==> config.mk <==
export PLATFORM = ihp-sg13g2
export DESIGN_NAME = serdes_sched
export DESIGN_NICKNAME = d
export VERILOG_FILES = /design/src/rtl/serdes_pkg.sv /design/src/rtl/serdes_rr_arb.sv /design/src/rtl/serdes_sched.sv
export SDC_FILE = /design/constraint.sdc
export NUM_CORES = 1
export LEC_CHECK = 0
export CAP_MARGIN = 15
export CELL_PAD_IN_SITES_DETAIL_PLACEMENT = 1
export CELL_PAD_IN_SITES_GLOBAL_PLACEMENT = 2
export CORE_ASPECT_RATIO = 0.9
export CORE_UTILIZATION = 44
export DETAILED_ROUTE_END_ITERATION = 16
export DONT_BUFFER_PORTS = 1
export HOLD_SLACK_MARGIN = 0.06
export PLACE_DENSITY = 0.81
export SYNTH_ARGS = -nofsm -noshare
export SYNTH_HDL_FRONTEND = slang
export SYNTH_SLANG_ARGS = --single-unit
==> constraint.sdc <==
create_clock -name mem_clk -period 2.4 [get_ports mem_clk]
set_input_delay 0.36 -clock mem_clk [delete_from_list [all_inputs] [get_ports mem_clk]]
set_output_delay 0.36 -clock mem_clk [all_outputs]
set_load 0.02 [all_outputs]
==> src/rtl/serdes_pkg.sv <==
// serdes_pkg: shared definitions for the SerDes bus scheduler.
//   state_e         scheduler FSM state encoding
//   DIR_WR / DIR_RD bus direction constants (match SerDes_Sel polarity)
//   *_DEF           default parameter values for serdes_sched
//   max3()          helper for sizing the shared cycle counter
package serdes_pkg;

    typedef enum logic [1:0] {
        ST_IDLE = 2'd0,
        ST_TURN = 2'd1,
        ST_WR   = 2'd2,
        ST_RD   = 2'd3
    } state_e;

    localparam logic DIR_WR = 1'b1;
    localparam logic DIR_RD = 1'b0;

    localparam int WIDTH_DEF      = 4;
    localparam int TURN_CYC_DEF   = 2;
    localparam int RD_TIMEOUT_DEF = 16;

    function automatic int max3(input int a, input int b, input int c);
        int m;
        m = a;
        if (b > m) m = b;
        if (c > m) m = c;
        return m;
    endfunction

endpackage

==> src/rtl/serdes_rr_arb.sv <==
// serdes_rr_arb: two-requester round-robin arbiter (write vs read).
//   mem_clk, rst_n  clock / async active-low reset
//   req_wr, req_rd  pending requests
//   adv             a grant is being taken this cycle; move the pointer
//   gnt_wr, gnt_rd  combinational one-hot grant (at most one high)
// The pointer holds the preferred direction for the next contention; it
// resets to write and flips to the opposite of whatever was granted.
module serdes_rr_arb
    import serdes_pkg::*;
(
    input  logic mem_clk,
    input  logic rst_n,
    input  logic req_wr,
    input  logic req_rd,
    input  logic adv,
    output logic gnt_wr,
    output logic gnt_rd
);

    logic ptr_q, ptr_d;

    always_comb begin
        gnt_wr = req_wr & ((ptr_q == DIR_WR) | ~req_rd);
        gnt_rd = req_rd & ~gnt_wr;
        ptr_d  = ptr_q;
        if (adv & gnt_wr)      ptr_d = DIR_RD;
        else if (adv & gnt_rd) ptr_d = DIR_WR;
    end

    always_ff @(posedge mem_clk or negedge rst_n) begin
        if (!rst_n) ptr_q <= DIR_WR;
        else        ptr_q <= ptr_d;
    end

endmodule

==> src/rtl/serdes_sched.sv <==
// serdes_sched: schedules write bursts and read captures on a shared,
// half-duplex SerDes, inserting bus turnaround idle time on direction change.
//   mem_clk, rst_n                  clock / async active-low reset
//   wr_req, wr_data, wr_ack, wr_done   write requester handshake
//   rd_req, rd_ack, rd_valid, rd_data, rd_err  read requester handshake
//   serdes_en, serdes_sel, serdes_wdata   controls to the SerDes
//   serdes_rdata, serdes_status           returns from the SerDes
//   busy                            high whenever the FSM is not idle
// All outputs are registered.
//
// state   | meaning
// --------+-----------------------------------------------------------
// IDLE    | bus quiet, waiting for a request to grant
// TURN    | direction change: serdes_en low for TURN_CYC cycles
// WR      | serialising serdes_wdata for WIDTH cycles
// RD      | deserialising, waiting for serdes_status (bounded by timeout)
module serdes_sched
    import serdes_pkg::*;
#(
    parameter int WIDTH      = WIDTH_DEF,
    parameter int TURN_CYC   = TURN_CYC_DEF,
    parameter int RD_TIMEOUT = RD_TIMEOUT_DEF
) (
    input  logic             mem_clk,
    input  logic             rst_n,
    input  logic             wr_req,
    input  logic [WIDTH-1:0] wr_data,
    output logic             wr_ack,
    output logic             wr_done,
    input  logic             rd_req,
    output logic             rd_ack,
    output logic             rd_valid,
    output logic [WIDTH-1:0] rd_data,
    output logic             rd_err,
    output logic             serdes_en,
    output logic             serdes_sel,
    output logic [WIDTH-1:0] serdes_wdata,
    input  logic [WIDTH-1:0] serdes_rdata,
    input  logic             serdes_status,
    output logic             busy
);

    localparam int CNT_MAX = max3(WIDTH, TURN_CYC, RD_TIMEOUT);
    localparam int CNT_W   = $clog2(CNT_MAX + 1);
    localparam bit HAS_TURN = (TURN_CYC > 0);

    // Down-counter reload values; the state exits when the counter hits 0.
    localparam logic [CNT_W-1:0] WR_LD   = CNT_W'(WIDTH - 1);
    localparam logic [CNT_W-1:0] RD_LD   = CNT_W'(RD_TIMEOUT - 1);
    localparam logic [CNT_W-1:0] TURN_LD = CNT_W'(TURN_CYC - 1);

    state_e           state_q, state_d;
    logic [CNT_W-1:0] cnt_q, cnt_d;
    logic             tgt_dir_q, tgt_dir_d;
    logic             last_dir_q, last_dir_d;
    logic             wr_ack_q, wr_ack_d;
    logic             wr_done_q, wr_done_d;
    logic             rd_ack_q, rd_ack_d;
    logic             rd_valid_q, rd_valid_d;
    logic             rd_err_q, rd_err_d;
    logic             serdes_en_q, serdes_en_d;
    logic             serdes_sel_q, serdes_sel_d;
    logic             busy_q, busy_d;
    logic [WIDTH-1:0] serdes_wdata_q, serdes_wdata_d;
    logic [WIDTH-1:0] rd_data_q, rd_data_d;

    logic gnt_wr, gnt_rd, arb_adv, grant_dir;

    serdes_rr_arb u_arb (
        .mem_clk (mem_clk),
        .rst_n   (rst_n),
        .req_wr  (wr_req),
        .req_rd  (rd_req),
        .adv     (arb_adv),
        .gnt_wr  (gnt_wr),
        .gnt_rd  (gnt_rd)
    );

    always_comb begin
        state_d        = state_q;
        cnt_d          = cnt_q;
        tgt_dir_d      = tgt_dir_q;
        last_dir_d     = last_dir_q;
        wr_ack_d       = 1'b0;
        wr_done_d      = 1'b0;
        rd_ack_d       = 1'b0;
        rd_valid_d     = 1'b0;
        rd_err_d       = 1'b0;
        serdes_en_d    = serdes_en_q;
        serdes_sel_d   = serdes_sel_q;
        serdes_wdata_d = serdes_wdata_q;
        rd_data_d      = rd_data_q;
        arb_adv        = 1'b0;
        grant_dir      = gnt_wr ? DIR_WR : DIR_RD;

        unique case (state_q)
            ST_IDLE: begin
                if (gnt_wr | gnt_rd) begin
                    arb_adv   = 1'b1;
                    tgt_dir_d = grant_dir;
                    // serdes_en is low here, so moving sel now is safe.
                    serdes_sel_d = grant_dir;
                    if (gnt_wr) begin
                        wr_ack_d       = 1'b1;
                        serdes_wdata_d = wr_data;
                    end else begin
                        rd_ack_d = 1'b1;
                    end
                    if (HAS_TURN && (grant_dir != last_dir_q)) begin
                        state_d = ST_TURN;
                        cnt_d   = TURN_LD;
                    end else begin
                        state_d     = (grant_dir == DIR_WR) ? ST_WR : ST_RD;
                        cnt_d       = (grant_dir == DIR_WR) ? WR_LD : RD_LD;
                        serdes_en_d = 1'b1;
                    end
                end
            end
            ST_TURN: begin
                if (cnt_q == '0) begin
                    state_d     = (tgt_dir_q == DIR_WR) ? ST_WR : ST_RD;
                    cnt_d       = (tgt_dir_q == DIR_WR) ? WR_LD : RD_LD;
                    serdes_en_d = 1'b1;
                end else begin
                    cnt_d = cnt_q - 1'b1;
                end
            end
            ST_WR: begin
                if (cnt_q == '0) begin
                    state_d     = ST_IDLE;
                    serdes_en_d = 1'b0;
                    wr_done_d   = 1'b1;
                    last_dir_d  = DIR_WR;
                end else begin
                    cnt_d = cnt_q - 1'b1;
                end
            end
            ST_RD: begin
                // A word completing on the final allowed cycle still wins.
                if (serdes_status) begin
                    state_d     = ST_IDLE;
                    serdes_en_d = 1'b0;
                    rd_data_d   = serdes_rdata;
                    rd_valid_d  = 1'b1;
                    last_dir_d  = DIR_RD;
                end else if (cnt_q == '0) begin
                    state_d     = ST_IDLE;
                    serdes_en_d = 1'b0;
                    rd_err_d    = 1'b1;
                end else begin
                    cnt_d = cnt_q - 1'b1;
                end
            end
            default: begin
                state_d     = ST_IDLE;
                serdes_en_d = 1'b0;
            end
        endcase

        busy_d = (state_d != ST_IDLE);
    end

    always_ff @(posedge mem_clk or negedge rst_n) begin
        if (!rst_n) begin
            state_q        <= ST_IDLE;
            cnt_q          <= '0;
            tgt_dir_q      <= DIR_WR;
            last_dir_q     <= DIR_WR;
            wr_ack_q       <= 1'b0;
            wr_done_q      <= 1'b0;
            rd_ack_q       <= 1'b0;
            rd_valid_q     <= 1'b0;
            rd_err_q       <= 1'b0;
            serdes_en_q    <= 1'b0;
            serdes_sel_q   <= 1'b0;
            busy_q         <= 1'b0;
            serdes_wdata_q <= '0;
            rd_data_q      <= '0;
        end else begin
            state_q        <= state_d;
            cnt_q          <= cnt_d;
            tgt_dir_q      <= tgt_dir_d;
            last_dir_q     <= last_dir_d;
            wr_ack_q       <= wr_ack_d;
            wr_done_q      <= wr_done_d;
            rd_ack_q       <= rd_ack_d;
            rd_valid_q     <= rd_valid_d;
            rd_err_q       <= rd_err_d;
            serdes_en_q    <= serdes_en_d;
            serdes_sel_q   <= serdes_sel_d;
            busy_q         <= busy_d;
            serdes_wdata_q <= serdes_wdata_d;
            rd_data_q      <= rd_data_d;
        end
    end

    assign wr_ack       = wr_ack_q;
    assign wr_done      = wr_done_q;
    assign rd_ack       = rd_ack_q;
    assign rd_valid     = rd_valid_q;
    assign rd_err       = rd_err_q;
    assign rd_data      = rd_data_q;
    assign serdes_en    = serdes_en_q;
    assign serdes_sel   = serdes_sel_q;
    assign serdes_wdata = serdes_wdata_q;
    assign busy         = busy_q;

endmodule
==> metrics.cfg, run 1 <==
[timing]
setup_violations = 0
rsz0062_at_grt = false
fin_crit_ns = 1.18
max_clock_freq_mhz = 847
fin_setup_tns_ns = 0
worst_slew_margin_rel_pct = 91.1
fin_crit_sh_pct = 49.2
drv_fanout = 0
worst_pin_slew_ns = 0.222
skew_ns = 0.00839
final_hold_viol_count = 0
slew_viol_final = 0

[logic_synthesis]
ys_seq_area_share_pct = 61.4
syn_area_per_cell_sq_um = 20.1
yosys_warnings = 1
syn_inst = 103
ys_seq_elements = 26
yosysUniqueCellTypes = 24
synth.cell_area_sq_mm = 0.00207
syn-num-nets = 116

[cells_and_area]
final_cell_mix = dfrbpq_1, o21ai_1, inv_1, mux2_1
nNetsFinal = 124
antenna_cells = 0
fillers = 276
area_growth_pct = 4.20
drive_gt1_share_pct = 9.01
final_common_cell = dfrbpq_1

[power]
p_leak_nw = 139
p_per_area_mw_per_mm2 = 685
power_w = 0.00148
ir_worst_vdd_uv = 2790

[global_routing]
grt_usage_pct = 5.03
grt_overflow = 0
grt_max_degree = 27
grt_pass1_wl_microns = 5680
antenna_found_initial = 0
grt_pass1_vias = 848

[die]
die_w_microns = 107
row_count = 16
num_tap_cells = 0
die_area_sq_mm = 0.0108
pin_count = 29
core_sq_mm = 0.00435
die_y_microns = 100
initial_utilization_pct = 47.6

[routing]
wire_per_inst_microns = 32.3
vias_per_cell = 6.92
drt-initial-drc-count = 69
drc = 0
routed_wl_microns = 3590
drtPass1Iterations = 4
ant_nets = 0
num_vias = 768

[clocking]
path_clk_slew_ns = 0.05
cts_tree = built
htree_num_levels = 2
ctsResizeCount = 0
cts_sinks = 26
numCtsBuffers = 5
cts_hold_buf = 0
clock_latency_ns = 0.20
postCtsSetupBuffers = 0
root_buffer = buf_4
clockBufferDepth = 2

[setup_path]
crit_fanout = 8
end_kind = register
reg2reg_depth = 6
start_kind = register
crit_required_ns = 2.48
cp_data_arrival_time_ns = 1.26
worstSetupPathType = reg -> reg

[place]
io_buffers = 0
globalplace.congestion = 0.517
dpl.hpwl_microns = 2730

[status]
status = finished clean

[job]
maxCapViolCount = 0

[worst_hold_path]
hold_path.class = in -> async

-- final cells by class --
type / instances / area, sq um / share of cell area, %
clock buffer: 5 / 72.6 / 3.36
clock inverter: 2 / 10.9 / 0.504
timing repair buffer: 3 / 21.8 / 1.01
inverter: 7 / 43.5 / 2.02
multi-input combinational: 68 / 738 / 34.2
sequential: 26 / 1270 / 58.9
-- path summary, 6_finish.rpt --
kind / startpoint / end / slack (ns)
max in group asynchronous: rst_n / rd_ack / 2.11
min in group mem_clk: rd_req / rd_ack / 0.26
worst min register to register: u_arb.ptr_q / u_arb.ptr_q / 0.32
worst max-delay path: state_q[1] / serdes_sel / 1.22
worst min-delay path: rst_n / state_q[0] / 0.26
worst max register to register: state_q[1] / serdes_sel / 1.22
-- worst max-delay path, stage by stage (launching register included) --
cell and delay (ns):
dfrbpq_1 0.22, buf_1 0.16, nor2_2 0.13, buf_1 0.16, nand2b_1 0.21, inv_1 0.10, a21o_1 0.09
-- synth_stat cells --
cell type / n / area share [%]
nor4_1: 2 / 1.0
nor2_2: 1 / 0.52
a21o_1: 1 / 0.61
inv_1: 6 / 1.6
inv_4: 1 / 0.52
buf_2: 2 / 0.87
and3_1: 5 / 3.1
xnor2_1: 1 / 0.70
mux2_1: 8 / 7.0
nor2b_1: 1 / 0.44
dfrbpq_1: 26 / 61
and4_1: 1 / 0.70
a22oi_1: 1 / 0.52
o21ai_1: 17 / 7.4
nor4_2: 1 / 1.0
or2_1: 3 / 1.3
a21oi_1: 5 / 2.2
a21o_2: 1 / 0.70
nand2_1: 2 / 0.70
nor3_1: 3 / 1.3
nor2b_2: 1 / 0.61
and2_1: 4 / 1.7
nand2b_1: 5 / 2.2
nor2_1: 5 / 1.7
-- where the power goes --
group / total, W / internal [W] / switching, W
registers: 0.000985 / 0.000833 / 0.000153
logic: 0.000325 / 0.000158 / 0.000167
clock network: 0.000171 / 0.0000795 / 0.0000909
total: 0.00148 / 0.00107 / 0.000411
-- kinds of logic (layout without fill, tap and decap cells) --
group,after synthesis,count (layout),synth area share [%]
AO/OA/AOI/OAI,25,25,11.5
XOR/XNOR,1,1,0.700
buffers and inverters,9,17,2.97
flip-flops,26,26,61.4
multiplexers,8,8,7.00
AND/OR/NAND/NOR,34,34,16.4
-- state kept, by name (all words and copies together) (netlist names) --
| register | cells |
|---|---|
| serdes_en | 1 |
| tgt_dir_q | 1 |
| rd_err | 1 |
| wr_done | 1 |
| last_dir_q | 1 |
| busy | 1 |
| rd_valid | 1 |
| rd_data | 4 |
| wr_ack | 1 |
| u_arb.ptr_q | 1 |
| cnt_q | 5 |
| serdes_wdata | 4 |
| state_q | 2 |
| rd_ack | 1 |
| serdes_sel | 1 |
-- metal layers --
metal,up-vias,track usage (%),wire length [microns]
Metal4,2,0,45
Metal2,362,13.2,1920
Metal5,-,0,17
Metal3,10,7.61,1600
Metal1,394,-,-
-- stage by stage --
step	worst slack, ns	instances	hold slack, ns	instance area [sq um]	util, %
after CTS	1.21	111	0.259	2160	49.6
after global placement	1.27	104	0.285	2080	47.7
final	1.22	111	0.256	2160	49.6
after detailed placement	1.22	104	0.304	2080	47.7
after global routing	1.09	111	0.244	2160	49.6
after floorplan	1.32	103	0.268	2070	-
Power figures use the tool's default switching activity.
==> inputs of run 2 (changes only) <==
--- a/config.mk
+++ b/config.mk
@@ -5,15 +5,16 @@
 export SDC_FILE = /design/constraint.sdc
 export NUM_CORES = 1
 export LEC_CHECK = 0
+export ABC_AREA = 1
 export CAP_MARGIN = 15
 export CELL_PAD_IN_SITES_DETAIL_PLACEMENT = 1
 export CELL_PAD_IN_SITES_GLOBAL_PLACEMENT = 2
 export CORE_ASPECT_RATIO = 0.9
-export CORE_UTILIZATION = 44
+export CORE_UTILIZATION = 40
 export DETAILED_ROUTE_END_ITERATION = 16
 export DONT_BUFFER_PORTS = 1
 export HOLD_SLACK_MARGIN = 0.06
-export PLACE_DENSITY = 0.81
+export PLACE_DENSITY = 0.75
 export SYNTH_ARGS = -nofsm -noshare
 export SYNTH_HDL_FRONTEND = slang
 export SYNTH_SLANG_ARGS = --single-unit
==> constraint.sdc (replaced) <==
create_clock -name mem_clk -period 1.18 [get_ports mem_clk]
set_input_delay 0.177 -clock mem_clk [delete_from_list [all_inputs] [get_ports mem_clk]]
set_output_delay 0.177 -clock mem_clk [all_outputs]
set_load 0.02 [all_outputs]
==> run 2 against run 1 <==
  * Utilization down 4.4 points
  * Largest power group unchanged
  * Global-route usage shrank 0.68 points
  * Sequential cell count did not move
  * First-iteration DRC count shrank 29%
  * Clock skew decreased by 0.0036 ns
  * Worst setup slack worse by 1.1 ns
  * Critical endpoint is now serdes_en
  * Clock-buffer cell count did not move
  * Register-to-register slack got worse by 1.1 ns
  * Non-clock buffer count increased by 2
  * Wire length down 6.5%
  * Power increased by 110%
  * Critical path type unchanged
==> metrics.cfg, run 2 <==
[status]
status = finished clean  ; unchanged

[timing]
skew_ns = 0.00479  ; was 0.00839 ns
worst_slew_margin_rel_pct = 91.0  ; was 91.1%
setup_violations = 0  ; unchanged
timing.final.ws_setup_ns = 0.137  ; was 1.22 ns
fin_setup_tns_ns = 0  ; unchanged
rsz0062_at_grt = false  ; unchanged
final_hold_viol_count = 0  ; unchanged
fin_crit_ns = 1.04  ; was 1.18 ns
worst_pin_slew_ns = 0.225  ; was 0.222 ns
slew_viol_final = 0  ; unchanged
fin_crit_sh_pct = 88.4  ; was 49.2%
max_clock_freq_mhz = 959  ; was 847 MHz
drv_fanout = 0  ; unchanged

[cells_and_area]
multi_input_area_sq_um = 686  ; was 738 sq um
area_growth_pct = 6.29  ; was 4.20%
top_register = cnt_q  ; unchanged
largest_reg_flops = 5  ; unchanged
register_area_sq_mm = 0.00127  ; unchanged
antenna_cells = 0  ; unchanged
nNetsFinal = 132  ; was 124
drive_gt1_share_pct = 10.9  ; was 9.01%
final_common_cell = dfrbpq_1  ; unchanged
fillers = 322  ; was 276
post-route-util_pct = 45.2  ; was 49.6%
final_cell_mix = dfrbpq_1, inv_1, nand2_1, mux2_1  ; was dfrbpq_1, o21ai_1, inv_1, mux2_1

[routing]
drt-initial-drc-count = 49  ; was 69
ant_nets = 0  ; unchanged
num_vias = 742  ; was 768
drtPass1Iterations = 4  ; unchanged
vias_per_cell = 6.24  ; was 6.92
routed_wl_microns = 3350  ; was 3590 microns
drc = 0  ; unchanged
wire_per_inst_microns = 28.2  ; was 32.3 microns

[setup_path]
crit_fanout = 4  ; was 8
end_kind = register  ; unchanged
crit_required_ns = 1.24  ; was 2.48 ns
worstSetupPathType = reg -> reg  ; unchanged
cp_data_arrival_time_ns = 1.11  ; was 1.26 ns
start_kind = register  ; unchanged

[clocking]
root_buffer = buf_4  ; unchanged
path_clk_slew_ns = 0.05  ; about the same
clockBufferDepth = 2  ; unchanged
postCtsSetupBuffers = 0  ; unchanged
cts_sinks = 26  ; unchanged
clock_latency_ns = 0.19  ; was 0.20 ns
cts_tree = built  ; unchanged
ctsResizeCount = 0  ; unchanged
numCtsBuffers = 5  ; unchanged
htree_num_levels = 2  ; unchanged

[logic_synthesis]
synth.cell_area_sq_mm = 0.00205  ; was 0.00207 sq mm
ys_seq_area_share_pct = 62.2  ; was 61.4%
ys_top_cells_by_area = dfrbpq_1, mux2_1, nand2_1  ; was dfrbpq_1, o21ai_1, mux2_1
yosys-top-cells-count = dfrbpq_1, inv_1, nand2_1, mux2_1  ; was dfrbpq_1, o21ai_1, mux2_1, inv_1
syn_inst = 107  ; was 103
yosysUniqueCellTypes = 15  ; was 24
syn_area_per_cell_sq_um = 19.1  ; was 20.1 sq um
ys_seq_elements = 26  ; unchanged
ys.flop_type = dfrbpq_1  ; unchanged
yosysTopAreaCell = dfrbpq_1  ; unchanged
yosys_warnings = 1  ; unchanged
syn-num-nets = 120  ; was 116
synth.most_common_cell = dfrbpq_1  ; unchanged
synth_top_cell_area_share_pct = 62.2  ; was 61.4%

[global_routing]
grt_max_degree = 27  ; unchanged
grt_usage_pct = 4.36  ; was 5.03%
antenna_found_initial = 0  ; unchanged
grt_pass1_wl_microns = 5330  ; was 5680 microns
grt_overflow = 0  ; unchanged
grt_pass1_vias = 835  ; was 848

[place]
dp_slack_ns = 0.151  ; was 1.22 ns
globalplace.congestion = 0.454  ; was 0.517
dpl.hpwl_microns = 2570  ; was 2730 microns
io_buffers = 0  ; unchanged

[die]
die_area_sq_mm = 0.0114  ; was 0.0108 sq mm
die_y_microns = 103  ; was 100 microns
num_tap_cells = 0  ; unchanged
pin_count = 29  ; unchanged
core_sq_mm = 0.00481  ; was 0.00435 sq mm
die_w_microns = 110  ; was 107 microns
row_count = 17  ; was 16
initial_utilization_pct = 42.5  ; was 47.6%

[worst_hold_path]
hold_path.class = in -> async  ; unchanged

[power]
ir_worst_vdd_uv = 6430  ; was 2790 uV
p_leak_nw = 165  ; was 139 nW
p_per_area_mw_per_mm2 = 1400  ; was 685 mW/mm^2
power.internal_w = 0.00220  ; was 0.00107 W
p_clk_share_pct = 11.4  ; was 11.5%
p_seq_share_pct = 65.7  ; was 66.5%
combPwrFrac_pct = 22.9  ; was 22.0%
switching_power_w = 0.000840  ; was 0.000411 W
netSwitchingFraction_pct = 27.6  ; was 27.7%

[job]
maxCapViolCount = 0  ; unchanged

[run 2: cell types whose count changed after synthesis, moves of 5 or more]
cell,before,now
and3_1,5,0
nor2_2,1,7
nand2_1,2,14
o21ai_1,17,7
inv_1,6,14
nand2b_1,5,0
[run 2: power groups by stage]
| stage | clock, W | combinational, W | sequential, W |
|---|---|---|---|
| after floorplan | 0 | 0.000551 | 0.00197 |
| after global placement | 0 | 0.000680 | 0.00202 |
| after detailed placement | 0 | 0.000700 | 0.00203 |
| after CTS | 0.000361 | 0.000706 | 0.00201 |
| after global routing | 0.000386 | 0.000799 | 0.00204 |
| final | 0.000346 | 0.000695 | 0.00200 |
[run 2: metal layers]
layer,track usage [%],routed length [microns],vias up
Metal4,0,23,0
Metal1,-,-,394
Metal2,10.3,1740,342
Metal5,0,0,-
Metal3,7.43,1590,6
[run 2: worst paths after layout]
kind	cells after the start	slack, ns	start	to
worst min-delay path	0	0.08	rst_n	cnt_q[2]
worst min register to register	2	0.28	cnt_q[4]	cnt_q[4]
min in group mem_clk	1	0.11	serdes_rdata[3]	rd_data[3]
max in group asynchronous	0	1.07	rst_n	serdes_wdata[1]
worst max-delay path	7	0.14	cnt_q[0]	serdes_en
worst max register to register	7	0.14	cnt_q[0]	serdes_en
[run 2: area by class of cell]
type | count | area share, %
flip-flops and latches | 26 | 58.5
multi-input cells | 66 | 31.5
inverters | 15 | 4.00
clock buffers | 5 | 3.34
repair buffers | 5 | 2.09
clock inverters | 2 | 0.500
[run 2: through the flow]
stage	power, W	instance area, sq um	hold slack, ns	instances
finish	0.00304	2180	0.0788	119
global route	0.00322	2180	0.0691	119
CTS	0.00308	2180	0.0816	119
detailed placement	0.00273	2080	0.241	111
global placement	0.00270	2080	0.239	111
floorplan	0.00252	2050	0.235	107
[run 2: critical path: stages, from the launching register on]
cell and delay, ns:
dfrbpq_1 0.22, nor2_2 0.09, nand4_1 0.22, nand2_1 0.12, nand2_1 0.08, nor2_2 0.09
nand2_1 0.06, o21ai_1 0.04
[run 2: kinds of logic after synthesis]
kind of cell / Yosys count / synth area share (%)
flip-flops: 26 / 62.2
XOR/XNOR: 3 / 2.13
AO/OA/AOI/OAI: 16 / 7.80
buffers and inverters: 15 / 4.26
AND/OR/NAND/NOR: 39 / 16.5
multiplexers: 8 / 7.09
[run 2: timing repair]
action / 4_1_cts / 5_1_grt
setup endpoints to repair: 0 / 0
hold endpoints to repair: 1 / 0
hold buffers: 1 / 0
==> inputs of run 3 (changes only) <==
--- a/config.mk
+++ b/config.mk
@@ -17,4 +17,5 @@
 export PLACE_DENSITY = 0.75
 export SYNTH_ARGS = -nofsm -noshare
 export SYNTH_HDL_FRONTEND = slang
+export SYNTH_HIERARCHICAL = 1
 export SYNTH_SLANG_ARGS = --single-unit
==> run 3 against run 2 <==
  * Sequential power about the same
  * Non-clock buffer count down 2
  * Worst setup slack better by 0.0044 ns
  * Maximum frequency up 0.42%
  * Combinational power up 9.6%
  * Synthesized cell count up 5.6%
  * Wire length up 2.8%
  * Cell count up 3.4%
  * Critical endpoint is now cnt_q[2]
==> metrics.cfg, run 3 <==
[job]
maxCapViolCount = 0  ; unchanged

[setup_path]
cp_data_arrival_time_ns = 1.11  ; about the same
crit_required_ns = 1.25  ; was 1.24 ns
worstSetupPathType = reg -> reg  ; unchanged
start_kind = register  ; unchanged
crit_chain = nor3_2 > nand4_1 > nand3_1 > nor2b_2 > a21oi_1  ; was nor2_2 > nand4_1 > nand2_1 > nand2_1 > nor2_2 > nand2_1 > o21ai_1
cp_slowest_cell = nand4_1  ; was dfrbpq_1
path_buf_inv = 0  ; unchanged
slowest_delay_ns = 0.25  ; was 0.22 ns
end_kind = register  ; unchanged
crit_fanout = 5  ; was 4
path_delay_family = simple AND/OR/NAND/NOR gates  ; unchanged

[place]
placed_cells = 115  ; was 111
globalplace.congestion = 0.508  ; was 0.454
io_buffers = 0  ; unchanged
dpl.hpwl_microns = 2580  ; was 2570 microns

[clocking]
htree_num_levels = 2  ; unchanged
cts_sinks = 26  ; unchanged
clockBufferDepth = 2  ; unchanged
path_clk_slew_ns = 0.05  ; about the same
numCtsBuffers = 5  ; unchanged
cts_tree = built  ; unchanged
clock_latency_ns = 0.20  ; was 0.19 ns
root_buffer = buf_4  ; unchanged

[timing]
skew_ns = 0.00352  ; was 0.00479 ns
hold_slack_ns = 0.0741  ; was 0.0788 ns
worst_slew_margin_rel_pct = 90.5  ; was 91.0%
setup_violations = 0  ; unchanged
drv_fanout = 0  ; unchanged
rsz0062_at_grt = false  ; unchanged
fin_crit_ns = 1.04  ; about the same
fin_crit_sh_pct = 88.0  ; was 88.4%
slew_viol_final = 0  ; unchanged
final_hold_viol_count = 0  ; unchanged
max_clock_freq_mhz = 963  ; was 959 MHz
worst_pin_slew_ns = 0.239  ; was 0.225 ns
fin_setup_tns_ns = 0  ; unchanged

[routing]
drc = 0  ; unchanged
num_vias = 775  ; was 742
vias_per_cell = 6.30  ; was 6.24
routed_wl_microns = 3450  ; was 3350 microns
drt-initial-drc-count = 47  ; was 49
metal2_length_microns = 1750  ; was 1740 microns
ant_nets = 0  ; unchanged
metal3_length_microns = 1680  ; was 1590 microns
wl_metal4_microns = 11  ; was 23 microns
drtPass1Iterations = 3  ; was 4
wire_per_inst_microns = 28.0  ; was 28.2 microns

[logic_synthesis]
synth.cell_area_sq_mm = 0.00212  ; was 0.00205 sq mm
yosys-top-cells-count = dfrbpq_1, inv_1, nand2_1, mux2_1, o21ai_1  ; was dfrbpq_1, inv_1, nand2_1, mux2_1
synth_top_cell_area_share_pct = 60.1  ; was 62.2%
syn_area_per_cell_sq_um = 18.8  ; was 19.1 sq um
synth.most_common_cell = dfrbpq_1  ; unchanged
ys_seq_elements = 26  ; unchanged
yosysTopAreaCell = dfrbpq_1  ; unchanged
yosysUniqueCellTypes = 21  ; was 15
yosys_warnings = 4  ; was 1
ys_top_cells_by_area = dfrbpq_1, mux2_1, nand2_1  ; unchanged
ys_seq_area_share_pct = 60.1  ; was 62.2%
syn_inst = 113  ; was 107
syn-num-nets = 126  ; was 120
ys.flop_type = dfrbpq_1  ; unchanged

[worst_hold_path]
hold_path.class = in -> async  ; unchanged

[global_routing]
grt_pass1_vias = 907  ; was 835
metal3_usage_pct = 7.65  ; was 7.43%
grt_pass1_wl_microns = 5690  ; was 5330 microns
use_metal4_pct = 0  ; unchanged
grt_busiest_layer = Metal2  ; unchanged
grt.metal2_usage_pct = 10.8  ; was 10.3%
grt_overflow = 0  ; unchanged
grt_usage_pct = 4.52  ; was 4.36%
grt_max_degree = 27  ; unchanged
antenna_found_initial = 0  ; unchanged

[die]
row_count = 17  ; unchanged
die_w_microns = 112  ; was 110 microns
die_y_microns = 104  ; was 103 microns
core_sq_mm = 0.00490  ; was 0.00481 sq mm
num_tap_cells = 0  ; unchanged
pin_count = 29  ; unchanged
die_area_sq_mm = 0.0116  ; was 0.0114 sq mm
initial_utilization_pct = 43.2  ; was 42.5%

[power]
power.internal_w = 0.00223  ; was 0.00220 W
combPwrFrac_pct = 24.3  ; was 22.9%
netSwitchingFraction_pct = 28.9  ; was 27.6%
p_leak_nw = 167  ; was 165 nW
p_per_area_mw_per_mm2 = 1400  ; about the same
ir_worst_vdd_uv = 6020  ; was 6430 uV
switching_power_w = 0.000905  ; was 0.000840 W
p_seq_share_pct = 64.5  ; was 65.7%
p_clk_share_pct = 11.1  ; was 11.4%

[cells_and_area]
largest_reg_flops = 5  ; unchanged
antenna_cells = 0  ; unchanged
area_growth_pct = 5.47  ; was 6.29%
stdcell_count = 123  ; was 119
final_cell_mix = dfrbpq_1, inv_1, nand2_1, o21ai_1, mux2_1  ; was dfrbpq_1, inv_1, nand2_1, mux2_1
nNetsFinal = 136  ; was 132
drive_gt1_share_pct = 17.9  ; was 10.9%
top_register = cnt_q  ; unchanged
fillers = 325  ; was 322
final_common_cell = dfrbpq_1  ; unchanged

[status]
status = finished clean  ; unchanged

==> run 3: cell families (layout without fill, tap and decap cells) <==
kind of cell    Yosys count  in the layout  synth area share [%]
mux                       8              8                  6.84
buf+inv                  19             29                  5.47
xor+xnor                  3              3                  2.05
flops                    26             26                  60.1
compound gates           16             16                  7.27
simple gates             41             41                  18.3
==> run 3: layer usage <==
layer / vias up / share of wire, %
Metal5: - / 0
Metal1: 412 / -
Metal2: 361 / 51
Metal4: 0 / 0.32
Metal3: 2 / 49
==> run 3: path summary, 6_finish.rpt <==
| path | from | end | slack (ns) | cells after the start |
|---|---|---|---|---|
| setup / recovery | cnt_q[0] | cnt_q[2] | 0.14 | 5 |
| hold / removal | rst_n | serdes_wdata[0] | 0.07 | 0 |
| setup reg to reg | cnt_q[0] | cnt_q[2] | 0.14 | 5 |
| hold reg to reg | cnt_q[4] | cnt_q[4] | 0.30 | 2 |
| max in group asynchronous | rst_n | rd_valid | 1.08 | 0 |
| min in group mem_clk | wr_req | u_arb/ptr_q | 0.08 | 2 |
==> run 3: power groups by stage <==
stage / sequential, W / combinational [W] / clock (W)
after global routing: 0.00206 / 0.000872 / 0.000398
after CTS: 0.00204 / 0.000771 / 0.000365
after global placement: 0.00204 / 0.000755 / 0
after floorplan: 0.00198 / 0.000621 / 0
final: 0.00202 / 0.000762 / 0.000349
after detailed placement: 0.00205 / 0.000762 / 0
==> run 3: worst register-to-register path: cells and delay by family, from the launching register on <==
family          cells  stage delay, ns
simple gates        4            0.61
flops               1            0.23
compound gates      1            0.07
==> run 3: timing repair <==
action                                 CTS  global route
setup endpoints to repair                0             2
hold buffers                             1             0
endpoints found under the hold margin    1             0
setup buffers                            0             0
resized for setup                        0             1
==> run 3: area by class of cell <==
cell class | instances | area, sq um | area share, %
Inverter | 19 | 118 | 5.27
Clock inverter | 2 | 10.9 | 0.487
Sequential cell | 26 | 1270 | 56.9
Timing Repair Buffer | 3 | 30.8 | 1.38
Multi-Input combinational cell | 68 | 731 | 32.7
Clock buffer | 5 | 72.6 | 3.24
==> run 3: through the flow <==
stage	power, W	setup WS (ns)	util [%]	area, sq um
after CTS	0.00317	0.100	45.6	2240
final	0.00313	0.141	45.6	2240
after detailed placement	0.00281	0.123	43.5	2140
after global routing	0.00333	0.0451	45.6	2240
after global placement	0.00280	0.159	43.5	2140
after floorplan	0.00260	0.287	-	2120
